--- config.mk ---
export PLATFORM = asap7
export DESIGN_NAME = program_loader
export DESIGN_NICKNAME = d
export VERILOG_FILES = /design/src/rtl/aeolus_pkg.sv /design/src/rtl/program_loader.sv
export SDC_FILE = /design/constraint.sdc
export NUM_CORES = 1
export LEC_CHECK = 0
export BUFFER_PORTS_ARGS = -buffer_cell BUFx4_ASAP7_75t_R
export CORE_MARGIN = 0.5
export CORE_UTILIZATION = 60
export CORNER = WC
export CTS_BUF_LIST = BUFx2_ASAP7_75t_R BUFx4_ASAP7_75t_R BUFx8_ASAP7_75t_R
export DETAILED_ROUTE_END_ITERATION = 10
export PLACE_DENSITY = 0.86
export SYNTH_ARGS = -nofsm -noshare
export SYNTH_HDL_FRONTEND = slang
export SYNTH_SLANG_ARGS = --single-unit
--- constraint.sdc ---
# times in ps, capacitances in fF
create_clock -name clk -period 770 [get_ports clk]
set_clock_uncertainty 15 [all_clocks]
set_input_delay 154 -clock clk [delete_from_list [all_inputs] [get_ports clk]]
set_output_delay 154 -clock clk [all_outputs]
set_load 3 [all_outputs]
--- src/rtl/aeolus_pkg.sv ---
// Shared definitions for the aeolus boot path: stream sync marker and
// the program loader's state encoding.
package aeolus_pkg;

  localparam logic [7:0] SYNC_BYTE = 8'hA5;

  typedef enum logic [3:0] {
    IDLE  = 4'd0,
    HUNT  = 4'd1,
    LEN   = 4'd2,
    DATA  = 4'd3,
    WR_HI = 4'd4,
    WR_LO = 4'd5,
    CHK   = 4'd6,
    DONE  = 4'd7,
    ERR   = 4'd8
  } loader_state_t;

endpackage

--- src/rtl/program_loader.sv ---
// Receives a framed opcode stream (SYNC, N, packed nibbles, XOR checksum),
// writes one opcode per mem_we pulse and holds the CPU until the load is good.
module program_loader
  import aeolus_pkg::*;
#(
  parameter int ADDR_WIDTH   = 8,
  parameter int OPCODE_WIDTH = 4   // two opcodes per stream byte; only 4 is meaningful
) (
  input  logic                    clk,
  input  logic                    reset,
  input  logic                    start,
  input  logic [7:0]              in_data,
  input  logic                    in_valid,
  output logic                    in_ready,
  output logic                    mem_we,
  output logic [ADDR_WIDTH-1:0]   mem_addr,
  output logic [OPCODE_WIDTH-1:0] mem_wdata,
  output logic                    cpu_hold,
  output logic                    done,
  output logic                    err,
  output logic [7:0]              loaded_len,
  output loader_state_t           state
);

  // Handshake: a byte transfers on a rising edge where in_valid && in_ready;
  // in_ready depends only on state, never on in_valid or start.

  loader_state_t           state_next;
  logic [ADDR_WIDTH-1:0]   addr, addr_next;
  logic [7:0]              remaining, remaining_next;
  logic [7:0]              byte_q, byte_next;
  logic [7:0]              csum, csum_next;
  logic [7:0]              len_next;
  logic                    accept;

  assign in_ready = (state == HUNT) || (state == LEN) || (state == DATA) || (state == CHK);
  assign accept   = in_valid && in_ready;
  assign mem_we   = (state == WR_HI) || (state == WR_LO);
  assign mem_addr = addr;
  assign done     = (state == DONE);
  assign err      = (state == ERR);
  assign cpu_hold = (state != DONE);

  always_comb begin
    mem_wdata = '0;
    if (state == WR_HI) mem_wdata = byte_q[7:4];
    else if (state == WR_LO) mem_wdata = byte_q[3:0];
  end

  always_comb begin
    state_next     = state;
    addr_next      = addr;
    remaining_next = remaining;
    byte_next      = byte_q;
    csum_next      = csum;
    len_next       = loaded_len;
    case (state)
      IDLE, DONE, ERR: begin
        if (start) begin
          state_next = HUNT;
          addr_next  = '0;
          csum_next  = '0;
        end
      end
      HUNT: begin
        if (accept && in_data == SYNC_BYTE) state_next = LEN;
      end
      LEN: begin
        if (accept) begin
          if (in_data == 8'd0) begin
            state_next = ERR;
          end else begin
            len_next       = in_data;
            remaining_next = in_data;
            state_next     = DATA;
          end
        end
      end
      DATA: begin
        // The whole byte enters the checksum even if its low nibble is never written.
        if (accept) begin
          byte_next  = in_data;
          csum_next  = csum ^ in_data;
          state_next = WR_HI;
        end
      end
      WR_HI: begin
        addr_next      = addr + ADDR_WIDTH'(1);
        remaining_next = remaining - 8'd1;
        state_next     = (remaining != 8'd1) ? WR_LO : CHK;
      end
      WR_LO: begin
        addr_next      = addr + ADDR_WIDTH'(1);
        remaining_next = remaining - 8'd1;
        state_next     = (remaining != 8'd1) ? DATA : CHK;
      end
      CHK: begin
        if (accept) state_next = (in_data == csum) ? DONE : ERR;
      end
      default: state_next = IDLE;
    endcase
  end

  always_ff @(posedge clk) begin
    if (!reset) begin
      state      <= IDLE;
      addr       <= '0;
      remaining  <= '0;
      byte_q     <= '0;
      csum       <= '0;
      loaded_len <= '0;
    end else begin
      state      <= state_next;
      addr       <= addr_next;
      remaining  <= remaining_next;
      byte_q     <= byte_next;
      csum       <= csum_next;
      loaded_len <= len_next;
    end
  end

endmodule

==> results of run 1 <==
[path summary, 6_finish.rpt]
kind                                   from      endpoint  slack, ps  cells past startpoint
worst min-delay path            mem_addr[2]   mem_addr[2]         92                      2
worst max-delay path               state[1]        mem_we        109                      4
worst max register to register     state[1]  remaining[6]        245                      6
worst min register to register  mem_addr[2]   mem_addr[2]         92                      2
[flip-flops by register name, indices dropped and copies added (netlist names)]
name,flops
byte_q,8
csum,8
loaded_len,8
mem_addr,8
remaining,8
state,4
[metrics by stage]
stage	worst slack [ps]	area, um2	power (mW)	hold slack (ps)	util [%]
2_1_floorplan	235	39.5	0.194	87.4	-
3_3_place_gp	177	41.3	0.198	92.0	65.6
3_5_place_dp	171	41.3	0.199	93.5	65.6
4_1_cts	115	41.9	0.221	92.6	66.5
5_1_grt	91.0	41.9	0.228	97.5	66.5
6_report	109	41.9	0.222	92.3	66.5
[synth_stat cells, drive strengths merged]
master	instances	area [um2]
BUF	44	3.97
DFFHQN	44	12.8
INV	39	1.82
OA211	24	2.80
OA21	23	2.35
NAND2	20	1.81
AO21	19	1.66
AND2	18	1.75
AND3	16	1.40
OR3	13	1.14
NOR2	11	0.962
XNOR2	11	1.76
AND4	7	0.714
OR4	6	0.612
AO32	5	0.583
OAI22	5	0.729
OAI21	4	0.467
AO221	3	0.437
OR5	3	0.350
AO22	2	0.262
AOI21	2	0.233
AOI22	2	0.292
OR2	2	0.175
AND5	1	0.117
AO33	1	0.146
OA22	1	0.146
[layer usage]
layer,up-vias,global-route usage (%),wire length [um]
M6,0,0,0
M2,1495,25.8,251
M1,1111,-,-
M7,-,0,0
M4,41,1.96,66
M3,183,21.8,352
M5,0,3.43,23
[kinds of logic (layout without fill, tap and decap cells)]
group                     after synthesis  after routing
AOI/OAI and AO/OA                      91             91
xor gates and xnor gates               11             11
and+or+nand+nor                        97             97
buffers and inverters                  83             87
DFF                                    44             44
[final cells by class]
class / count / area, um2 / area share [%]
clock buffers: 6 / 0.437 / 1.04
clock inverters: 2 / 0.131 / 0.313
inverters: 39 / 1.82 / 4.35
multi-input cells: 199 / 20.9 / 49.9
flip-flops and latches: 44 / 12.8 / 30.6
well taps: 58 / 1.69 / 4.04
repair buffers: 40 / 4.08 / 9.75
[power by group through the flow]
stage	combinational [mW]	clock, mW	sequential, mW
after detailed placement	0.115	0	0.0834
after floorplan	0.116	0	0.0784
final	0.116	0.0240	0.0813
after CTS	0.116	0.0241	0.0810
after global routing	0.121	0.0255	0.0820
after global placement	0.115	0	0.0833
[critical path: cells and delay by family, from the launching register on]
family / cells / cell delay [ps]
buf+inv: 3 / 169
flops: 1 / 145
simple gates: 1 / 91
==> qor.csv, run 1 <==
stage,metric,value,unit
run_status,status,completed,
floorplan,# rows,29,
clock_network,worst-skew pair later-pin latency,84,ps
clock_network,Post-CTS Setup Inserts,0,
clock_network,CTS max path bufs,2,
critical_path,slowest cell on the critical path,DFFHQNx1,
clock_network,root buffer cell,BUFx2,
global_route,GRT overflow,0,
sta,Fmax,1510,MHz
finish,"commonest cells after routing, fill and taps aside","44 x DFFHQNx1, 40 x BUFx4, 34 x INVx1, 24 x OA211x2, 23 x OA21x2",
critical_path,arrival time at the worst endpoint,492,ps
critical_path,Startpoint Class,flip-flop,
logic_synthesis,combinational family with the most area after synthesis,compound AO/OA/AOI/OAI gates,
place,GPL Wtd Cong,0.539,
pwr,worst vdd ir,1.28,mV
logic_synthesis,Ys Warns,1,
logic_synthesis,Simple-Gate Fraction of Synth Area,22.8,%
clock_network,TritonCTS clock tree,done,
critical_path,crit path capture type,primary output,
finish,antenna fix cells,0,
floorplan,chip height,9.11,um
logic_synthesis,compound-gate portion of the synthesized area,25.6,%
critical_path,"critical path fanouts, max",11,
critical_path,delay of the slowest critical-path stage,145,ps
sta,"Hold Vio Cnt, Final",0,
clock_network,"CTS clk-pin slew, worst paths",65,ps
finish,Area Growth Syn to Fin,6.01,%
pwr,internal power,135,uW
detailed_routing,drt wl/cell,1.79,um
global_route,pin count of the biggest net entering global routing,42,
sta,part of the cycle the worst path needs,85.8,%
clock_network,Num CTS Buffers,5,
logic_synthesis,adder-cell share of the synthesized area,0,%
floorplan,IO Pins,41,
sta,worst slew pin tran,151,ps
logic_synthesis,Mapped Avg Cell Area,0.121,um2
floorplan,Die Span X,9.11,um
global_route,All-Layer GR Usage,10.9,%
detailed_routing,Detail Route Antenna Nets,0,
critical_path,worst setup path category,flip-flop to primary output,
floorplan,initial core utilization,62.7,%
flow_run,max-cap violations,0,
pwr,Sw Share,38.6,%
clock_network,PostCTS Resize Cnt,0,
logic_synthesis,"flops & latches, synth",44,
sta,RSZ-0062 raised after global routing,no,
place,hpwl dp,498,um
pwr,Clk pwr share,10.8,%
pwr,Gate power share,52.5,%
detailed_routing,DRT iter0 DRCs,90,
place,port bufs,40,
detailed_routing,remaining routing DRC violations,0,
detailed_routing,Vias,2830,
logic_synthesis,Netlist Area Pre-Place,39.5,um2
worst_hold_path,hold crit path type,flip-flop to flip-flop,
finish,Finished Layout Cells,388,
global_route,vias in the first global route,2582,
logic_synthesis,xor/xnor share of the synthesized area,4.46,%
sta,Final setup violation count,0,
sta,total negative slack,0,ps
clock_network,Clock Sinks,44,
critical_path,Crit path top cell by count,INVx2,
detailed_routing,DRT Pass-1 Iters,4,
sta,Relative slew margins,52.9,%
finish,Fill cells,338,
pwr,Pleak,596,nW
pwr,switching pwr,85.6,uW
finish,layout cell share with drive strength beyond 1,40.6,%
logic_synthesis,Mapped Nets,338,
critical_path,worst-path cell chain,INVx2 > OR3x1 > INVx2 > BUFx4,
logic_synthesis,Netlist cell types,35,
critical_path,CP required,601,ps
clock_network,hold_buf cts,0,
pwr,Reg power frac,36.7,%
finish,"most common cell after layout, fill and taps aside",DFFHQNx1,
sta,Final Max Slew Viols,0,
finish,NumNets Final,341,
logic_synthesis,"Seq/Total Area, Yosys",32.5,%
detailed_routing,post-DR vias/cell,7.29,
sta,Tmin final,661,ps
place,cell count after placement,380,
detailed_routing,WL final,694,um
floorplan,die area,83.1,um2
floorplan,Core Area,63.0,um2
logic_synthesis,Cells after Synth,326,
global_route,first-pass GRT wire length,1130,um
clock_network,H-tree levels,2,
pwr,Cell Pwr Density,5290,mW/mm2
Note: power is estimated with default switching activity, not from simulation.
==> inputs of run 2 (changes only) <==
- CORE_UTILIZATION: 60 -> 42
- PLACE_DENSITY: 0.86 -> 0.65
==> run 2 against run 1 <==
- power hardly changed
- global-route usage decreased by 2.7 points
- routed wire length up 5.8%
- critical path depth unchanged
- critical endpoint unchanged
- largest power group unchanged
- highest routed layer unchanged
==> qor.csv, run 2 (synthesized netlist as in run 1, its figures left out) <==
stage,metric,value,unit,change
global_route,global-route M4 utilization,2.06,%,+0.10 points
clock_network,Num CTS Buffers,5,,unchanged
critical_path,worst-path cell chain,INVx2 > OR3x1 > INVx2 > BUFx4,,
global_route,GRT overflow,0,,unchanged
pwr,worst vdd ir,1.25,mV,-2.2%
clock_network,"CTS clk-pin slew, worst paths",65,ps,about the same
sta,Fmax,1510,MHz,-0.35%
critical_path,slowest cell on the critical path,DFFHQNx1,,
critical_path,reg-to-reg startpoint,state[1],,
worst_hold_path,hold crit path type,flip-flop to flip-flop,,
critical_path,Critical Path Start,state[1],,
floorplan,IO Pins,41,,unchanged
sta,total negative slack,0,ps,unchanged
finish,NumNets Final,341,,unchanged
finish,layout cell share with drive strength beyond 1,40.6,%,unchanged
clock_network,TritonCTS clock tree,done,,
place,pre-CTS setup slack,170,ps,-1.04 ps
finish,"most common cell after layout, fill and taps aside",DFFHQNx1,,
floorplan,initial core utilization,43.5,%,-19 points
global_route,busiest grt layer,M2,,
detailed_routing,post-DR vias/cell,7.03,,-3.7%
global_route,pin count of the biggest net entering global routing,42,,unchanged
critical_path,Critical R2R Capture,remaining[6],,
clock_network,Clock Sinks,44,,unchanged
critical_path,worst setup path category,flip-flop to primary output,,
sta,Tmin final,663,ps,+2.34 ps
sta,"Hold Vio Cnt, Final",0,,unchanged
place,GPL Wtd Cong,0.533,,-1.1%
floorplan,die area,114,um2,+38%
clock_network,H-tree levels,2,,unchanged
sta,Final Max Slew Viols,0,,unchanged
flow_run,max-cap violations,0,,unchanged
detailed_routing,WL final,734,um,+5.8%
global_route,All-Layer GR Usage,8.20,%,-2.7 points
place,hpwl dp,525,um,+5.3%
clock_network,root buffer cell,BUFx2,,
critical_path,capture point of the worst path,mem_we,,
finish,"commonest cells after routing, fill and taps aside","44 x DFFHQNx1, 40 x BUFx4, 34 x INVx1, 24 x OA211x2, 23 x OA21x2",,
critical_path,"critical path fanouts, max",11,,unchanged
detailed_routing,Vias,2811,,-0.67%
critical_path,worst reg-to-reg setup slack,244,ps,about the same
floorplan,chip height,10.7,um,+17%
run_status,status,completed,,
pwr,Cell Pwr Density,5250,mW/mm2,-0.75%
critical_path,CP required,601,ps,about the same
floorplan,# rows,35,,+21%
detailed_routing,remaining routing DRC violations,0,,unchanged
global_route,M2 usage,18.6,%,-7.1 points
clock_network,PostCTS Resize Cnt,0,,unchanged
place,port bufs,40,,unchanged
sta,Relative slew margins,54.1,%,+1.1 points
finish,Area Growth Syn to Fin,6.90,%,
critical_path,Register-to-Register Path Depth,6,,unchanged
global_route,first-pass GRT wire length,1180,um,+5.2%
finish,antenna fix cells,0,,unchanged
detailed_routing,DRT Pass-1 Iters,4,,unchanged
critical_path,Crit path top cell by count,INVx2,,
critical_path,delay of the slowest critical-path stage,145,ps,about the same
worst_hold_path,hold path cells,2,,unchanged
sta,part of the cycle the worst path needs,86.1,%,+0.30 points
detailed_routing,Detail Route Antenna Nets,0,,unchanged
clock_network,hold_buf cts,0,,unchanged
clock_network,CTS max path bufs,2,,unchanged
sta,final worst setup slack,107,ps,-2.34 ps
detailed_routing,DRT iter0 DRCs,67,,-26%
floorplan,Core Area,90.8,um2,+44%
worst_hold_path,min-delay src,mem_addr[6],,
clock_network,worst-skew pair later-pin latency,85,ps,about the same
critical_path,Startpoint Class,flip-flop,,
global_route,M3 usage,16.9,%,-4.9 points
sta,Final setup violation count,0,,unchanged
detailed_routing,drt wl/cell,1.84,um,+2.6%
sta,RSZ-0062 raised after global routing,no,,
sta,worst slew pin tran,147,ps,-3.65 ps
global_route,vias in the first global route,2569,,-0.50%
critical_path,crit path capture type,primary output,,
pwr,Pleak,596,nW,unchanged
floorplan,Die Span X,10.7,um,+17%
clock_network,Post-CTS Setup Inserts,0,,unchanged
critical_path,arrival time at the worst endpoint,494,ps,+2 ps
==> run 2: cell counts in the layout (fill, tap and decap cells not counted) <==
No cell type changed its count.
==> run 2: where the power goes <==
group          internal (mW)  total [mW]  switching (mW)
clock network        0.00696      0.0245          0.0175
logic                 0.0597       0.116          0.0559
registers             0.0687      0.0812          0.0124
total                  0.135       0.222          0.0858
==> run 2: through the flow <==
step	std cells	cell area, um2	total power [mW]	hold slack, ps	utilization (%)
after CTS	400	42.2	0.222	92.9	46.5
final	400	42.2	0.222	92.1	46.5
after global routing	400	42.2	0.230	97.4	46.5
after global placement	392	41.7	0.199	92.7	45.9
after detailed placement	392	41.7	0.199	94.1	45.9
after floorplan	326	39.5	0.194	87.4	-
==> run 2: critical path, delay by kind of cell (launching register included) <==
family | cells | cell delay (ps)
buffers and inverters | 3 | 170
flip-flops | 1 | 145
AND/OR/NAND/NOR | 1 | 90
==> run 2: how the worst min path moves through the flow <==
stage	to	slack (ps)
2_1_floorplan	mem_addr[6]	87
3_3_place_gp	mem_addr[6]	93
3_5_place_dp	mem_addr[6]	94
4_1_cts	mem_addr[6]	93
5_1_grt	mem_addr[6]	97
6_report	mem_addr[6]	92
==> run 2: per-layer routing <==
metal / up-vias / routed length, um / share of wire [%]
M5: 0 / 19 / 2.6
M1: 1111 / - / -
M2: 1519 / 278 / 38
M7: - / 0 / 0
M3: 145 / 374 / 51
M4: 36 / 61 / 8.3
M6: 0 / 0 / 0
==> run 2: area by class of cell <==
cell class | instances | area [um2]
sequential | 44 | 12.8
clock buffer | 6 | 0.437
tap | 70 | 2.04
fill | 489 | 48.6
timing repair buffer | 40 | 4.08
clock inverter | 2 | 0.131
inverter | 39 | 1.82
multi-input combinational | 199 | 20.9
==> inputs of run 3 (changes only) <==
--- a/config.mk
+++ b/config.mk
@@ -9,3 +9,3 @@
 export CORE_MARGIN = 0.5
-export CORE_UTILIZATION = 42
+export CORE_UTILIZATION = 35
 export CORNER = WC
@@ -13,3 +13,3 @@
 export DETAILED_ROUTE_END_ITERATION = 10
-export PLACE_DENSITY = 0.65
+export PLACE_DENSITY = 0.57
 export SYNTH_ARGS = -nofsm -noshare
==> constraint.sdc (replaced) <==
# times in ps, capacitances in fF
create_clock -name clk -period 770 [get_ports clk]
set_clock_uncertainty 15 [all_clocks]
set_input_delay 115.5 -clock clk [delete_from_list [all_inputs] [get_ports clk]]
set_output_delay 115.5 -clock clk [all_outputs]
set_load 3 [all_outputs]
==> run 3 against run 2 <==
- via count rose by 0.82%
- core utilization down 8.3 points
- design area grew 0.86%
- critical path depth is the same
- non-clock buffer count unchanged
- clock power increased by 16%
- critical endpoint unchanged
- largest cell class unchanged
==> qor.csv, run 3 (synthesized netlist as in run 1, its figures left out) <==
stage,metric,value,unit,change
run_status,status,completed,,
place,Post-DP Area,41.9,um2,+0.56%
global_route,M3 usage,14.4,%,-2.5 points
pwr,switching pwr,86.7,uW,+1.1%
critical_path,worst path bufs/invs,3,,unchanged
finish,design area,42.6,um2,+0.86%
detailed_routing,Vias,2834,,+0.82%
clock_network,worst-skew pair later-pin latency,86,ps,about the same
sta,part of the cycle the worst path needs,81.4,%,-4.8 points
critical_path,CP required,640,ps,+38 ps
detailed_routing,post-DR vias/cell,6.95,,-1.2%
finish,Area Growth Syn to Fin,7.82,%,
clock_network,TritonCTS clock tree,done,,
detailed_routing,Detail Route Antenna Nets,0,,unchanged
place,hpwl dp,544,um,+3.8%
finish,layout cell share with drive strength beyond 1,40.6,%,unchanged
clock_network,hold_buf cts,0,,unchanged
global_route,pin count of the biggest net entering global routing,42,,unchanged
floorplan,Die Span X,11.6,um,+8.7%
detailed_routing,remaining routing DRC violations,0,,unchanged
critical_path,crit path capture type,primary output,,
clock_network,root buffer cell,BUFx2,,
sta,RSZ-0062 raised after global routing,no,,
clock_network,CTS max path bufs,2,,unchanged
critical_path,"critical path fanouts, max",11,,unchanged
global_route,GRT overflow,0,,unchanged
critical_path,slowest cell on the critical path,DFFHQNx1,,
global_route,first-pass GRT wire length,1230,um,+4.1%
pwr,Clk pwr share,12.6,%,+1.6 points
sta,Relative slew margins,54.9,%,+0.83 points
detailed_routing,DRT Pass-1 Iters,4,,unchanged
critical_path,Startpoint Class,flip-flop,,
pwr,Cell Pwr Density,5310,mW/mm2,+1.0%
clock_network,H-tree levels,2,,unchanged
global_route,M2 usage,16.1,%,-2.5 points
pwr,Pleak,599,nW,+0.49%
flow_run,max-cap violations,0,,unchanged
floorplan,Core Area,111,um2,+23%
finish,NumNets Final,341,,unchanged
detailed_routing,drt wl/cell,1.91,um,+3.9%
pwr,internal power,139,uW,+2.4%
clock_network,"CTS clk-pin slew, worst paths",65,ps,about the same
sta,total negative slack,0,ps,unchanged
critical_path,delay of the slowest critical-path stage,145,ps,about the same
floorplan,die area,135,um2,+18%
sta,Final setup violation count,0,,unchanged
place,port bufs,40,,unchanged
global_route,global-route M4 utilization,1.69,%,-0.37 points
floorplan,chip height,11.6,um,+8.7%
clock_network,Num CTS Buffers,5,,unchanged
finish,antenna fix cells,0,,unchanged
sta,"Hold Vio Cnt, Final",0,,unchanged
floorplan,initial core utilization,35.5,%,-8.0 points
critical_path,worst-path cell chain,INVx2 > OR3x1 > INVx2 > BUFx4,,
sta,Fmax,1600,MHz,+5.9%
pwr,Sw Share,38.4,%,-0.29 points
clock_network,PostCTS Resize Cnt,0,,unchanged
global_route,All-Layer GR Usage,7.06,%,-1.1 points
clock_network,Post-CTS Setup Inserts,0,,unchanged
critical_path,arrival time at the worst endpoint,496,ps,+2 ps
pwr,worst vdd ir,1.47,mV,+18%
pwr,Reg power frac,35.9,%,-0.7 points
finish,"most common cell after layout, fill and taps aside",DFFHQNx1,,
floorplan,# rows,39,,+11%
finish,"commonest cells after routing, fill and taps aside","44 x DFFHQNx1, 40 x BUFx4, 34 x INVx1, 24 x OA211x2, 23 x OA21x2",,
critical_path,worst setup path category,flip-flop to primary output,,
detailed_routing,WL final,778,um,+6.0%
worst_hold_path,hold crit path type,primary input to flip-flop,,
sta,worst slew pin tran,144,ps,-2.66 ps
place,GPL Wtd Cong,0.521,,-2.3%
global_route,busiest grt layer,M2,,
sta,Tmin final,627,ps,-36.7 ps
critical_path,Top delay family on crit path,buffers and inverters,,
pwr,Gate power share,51.5,%,-0.8 points
global_route,vias in the first global route,2553,,-0.62%
critical_path,Crit path top cell by count,INVx2,,
clock_network,Clock Sinks,44,,unchanged
detailed_routing,DRT iter0 DRCs,52,,-22%
floorplan,IO Pins,41,,unchanged
sta,Final Max Slew Viols,0,,unchanged
run 3: cell types whose count changed in the layout (fill, tap and decap cells not counted):
cell / previous run / this run
BUFx8: 0 / 1
INVx2: 4 / 3
INVx3: 2 / 1
INVx4: 1 / 2
run 3: tightest hold or removal path, stage by stage:
cell	delay, ps
BUFx4	35
AOI21x1	24
AND3x1	27
run 3: power groups by stage:
stage / sequential, mW / combinational (mW) / clock, mW
final: 0.0810 / 0.117 / 0.0285
after global routing: 0.0818 / 0.122 / 0.0304
after CTS: 0.0809 / 0.116 / 0.0290
after detailed placement: 0.0832 / 0.116 / 0
after global placement: 0.0835 / 0.116 / 0
after floorplan: 0.0784 / 0.116 / 0
run 3: worst paths after layout:
kind | depth (start not counted) | startpoint | slack (ps) | end
hold reg to reg | 2 | mem_addr[6] | 94 | mem_addr[6]
setup reg to reg | 6 | state[1] | 240 | remaining[6]
setup / recovery | 4 | state[1] | 143 | mem_we
hold / removal | 3 | start | 70 | mem_addr[1]
run 3: through the flow:
| stage | util (%) | setup slack (ps) | total power, mW | hold slack [ps] | instances |
|---|---|---|---|---|---|
| final | 38.2 | 143 | 0.226 | 69.9 | 408 |
| after global routing | 38.2 | 124 | 0.234 | 65.0 | 408 |
| after CTS | 38.2 | 143 | 0.226 | 66.1 | 408 |
| after detailed placement | 37.6 | 209 | 0.199 | 94.3 | 400 |
| after global placement | 37.6 | 214 | 0.200 | 94.4 | 400 |
| after floorplan | - | 273 | 0.194 | 87.4 | 326 |
run 3: metal layers:
metal	share of wire [%]	wire length, um
M2	40	313
M3	50	386
M4	6.7	52
M5	3.2	25
M6	0	0
M7	0	0
run 3: layout make-up:
class | count | area (um2)
Fill cell | 574 | 68.8
Multi-Input combinational cell | 199 | 20.9
Sequential cell | 44 | 12.8
Timing Repair Buffer | 40 | 4.08
Tap cell | 78 | 2.27
Inverter | 39 | 1.82
Clock buffer | 7 | 0.612
Clock inverter | 1 | 0.0875
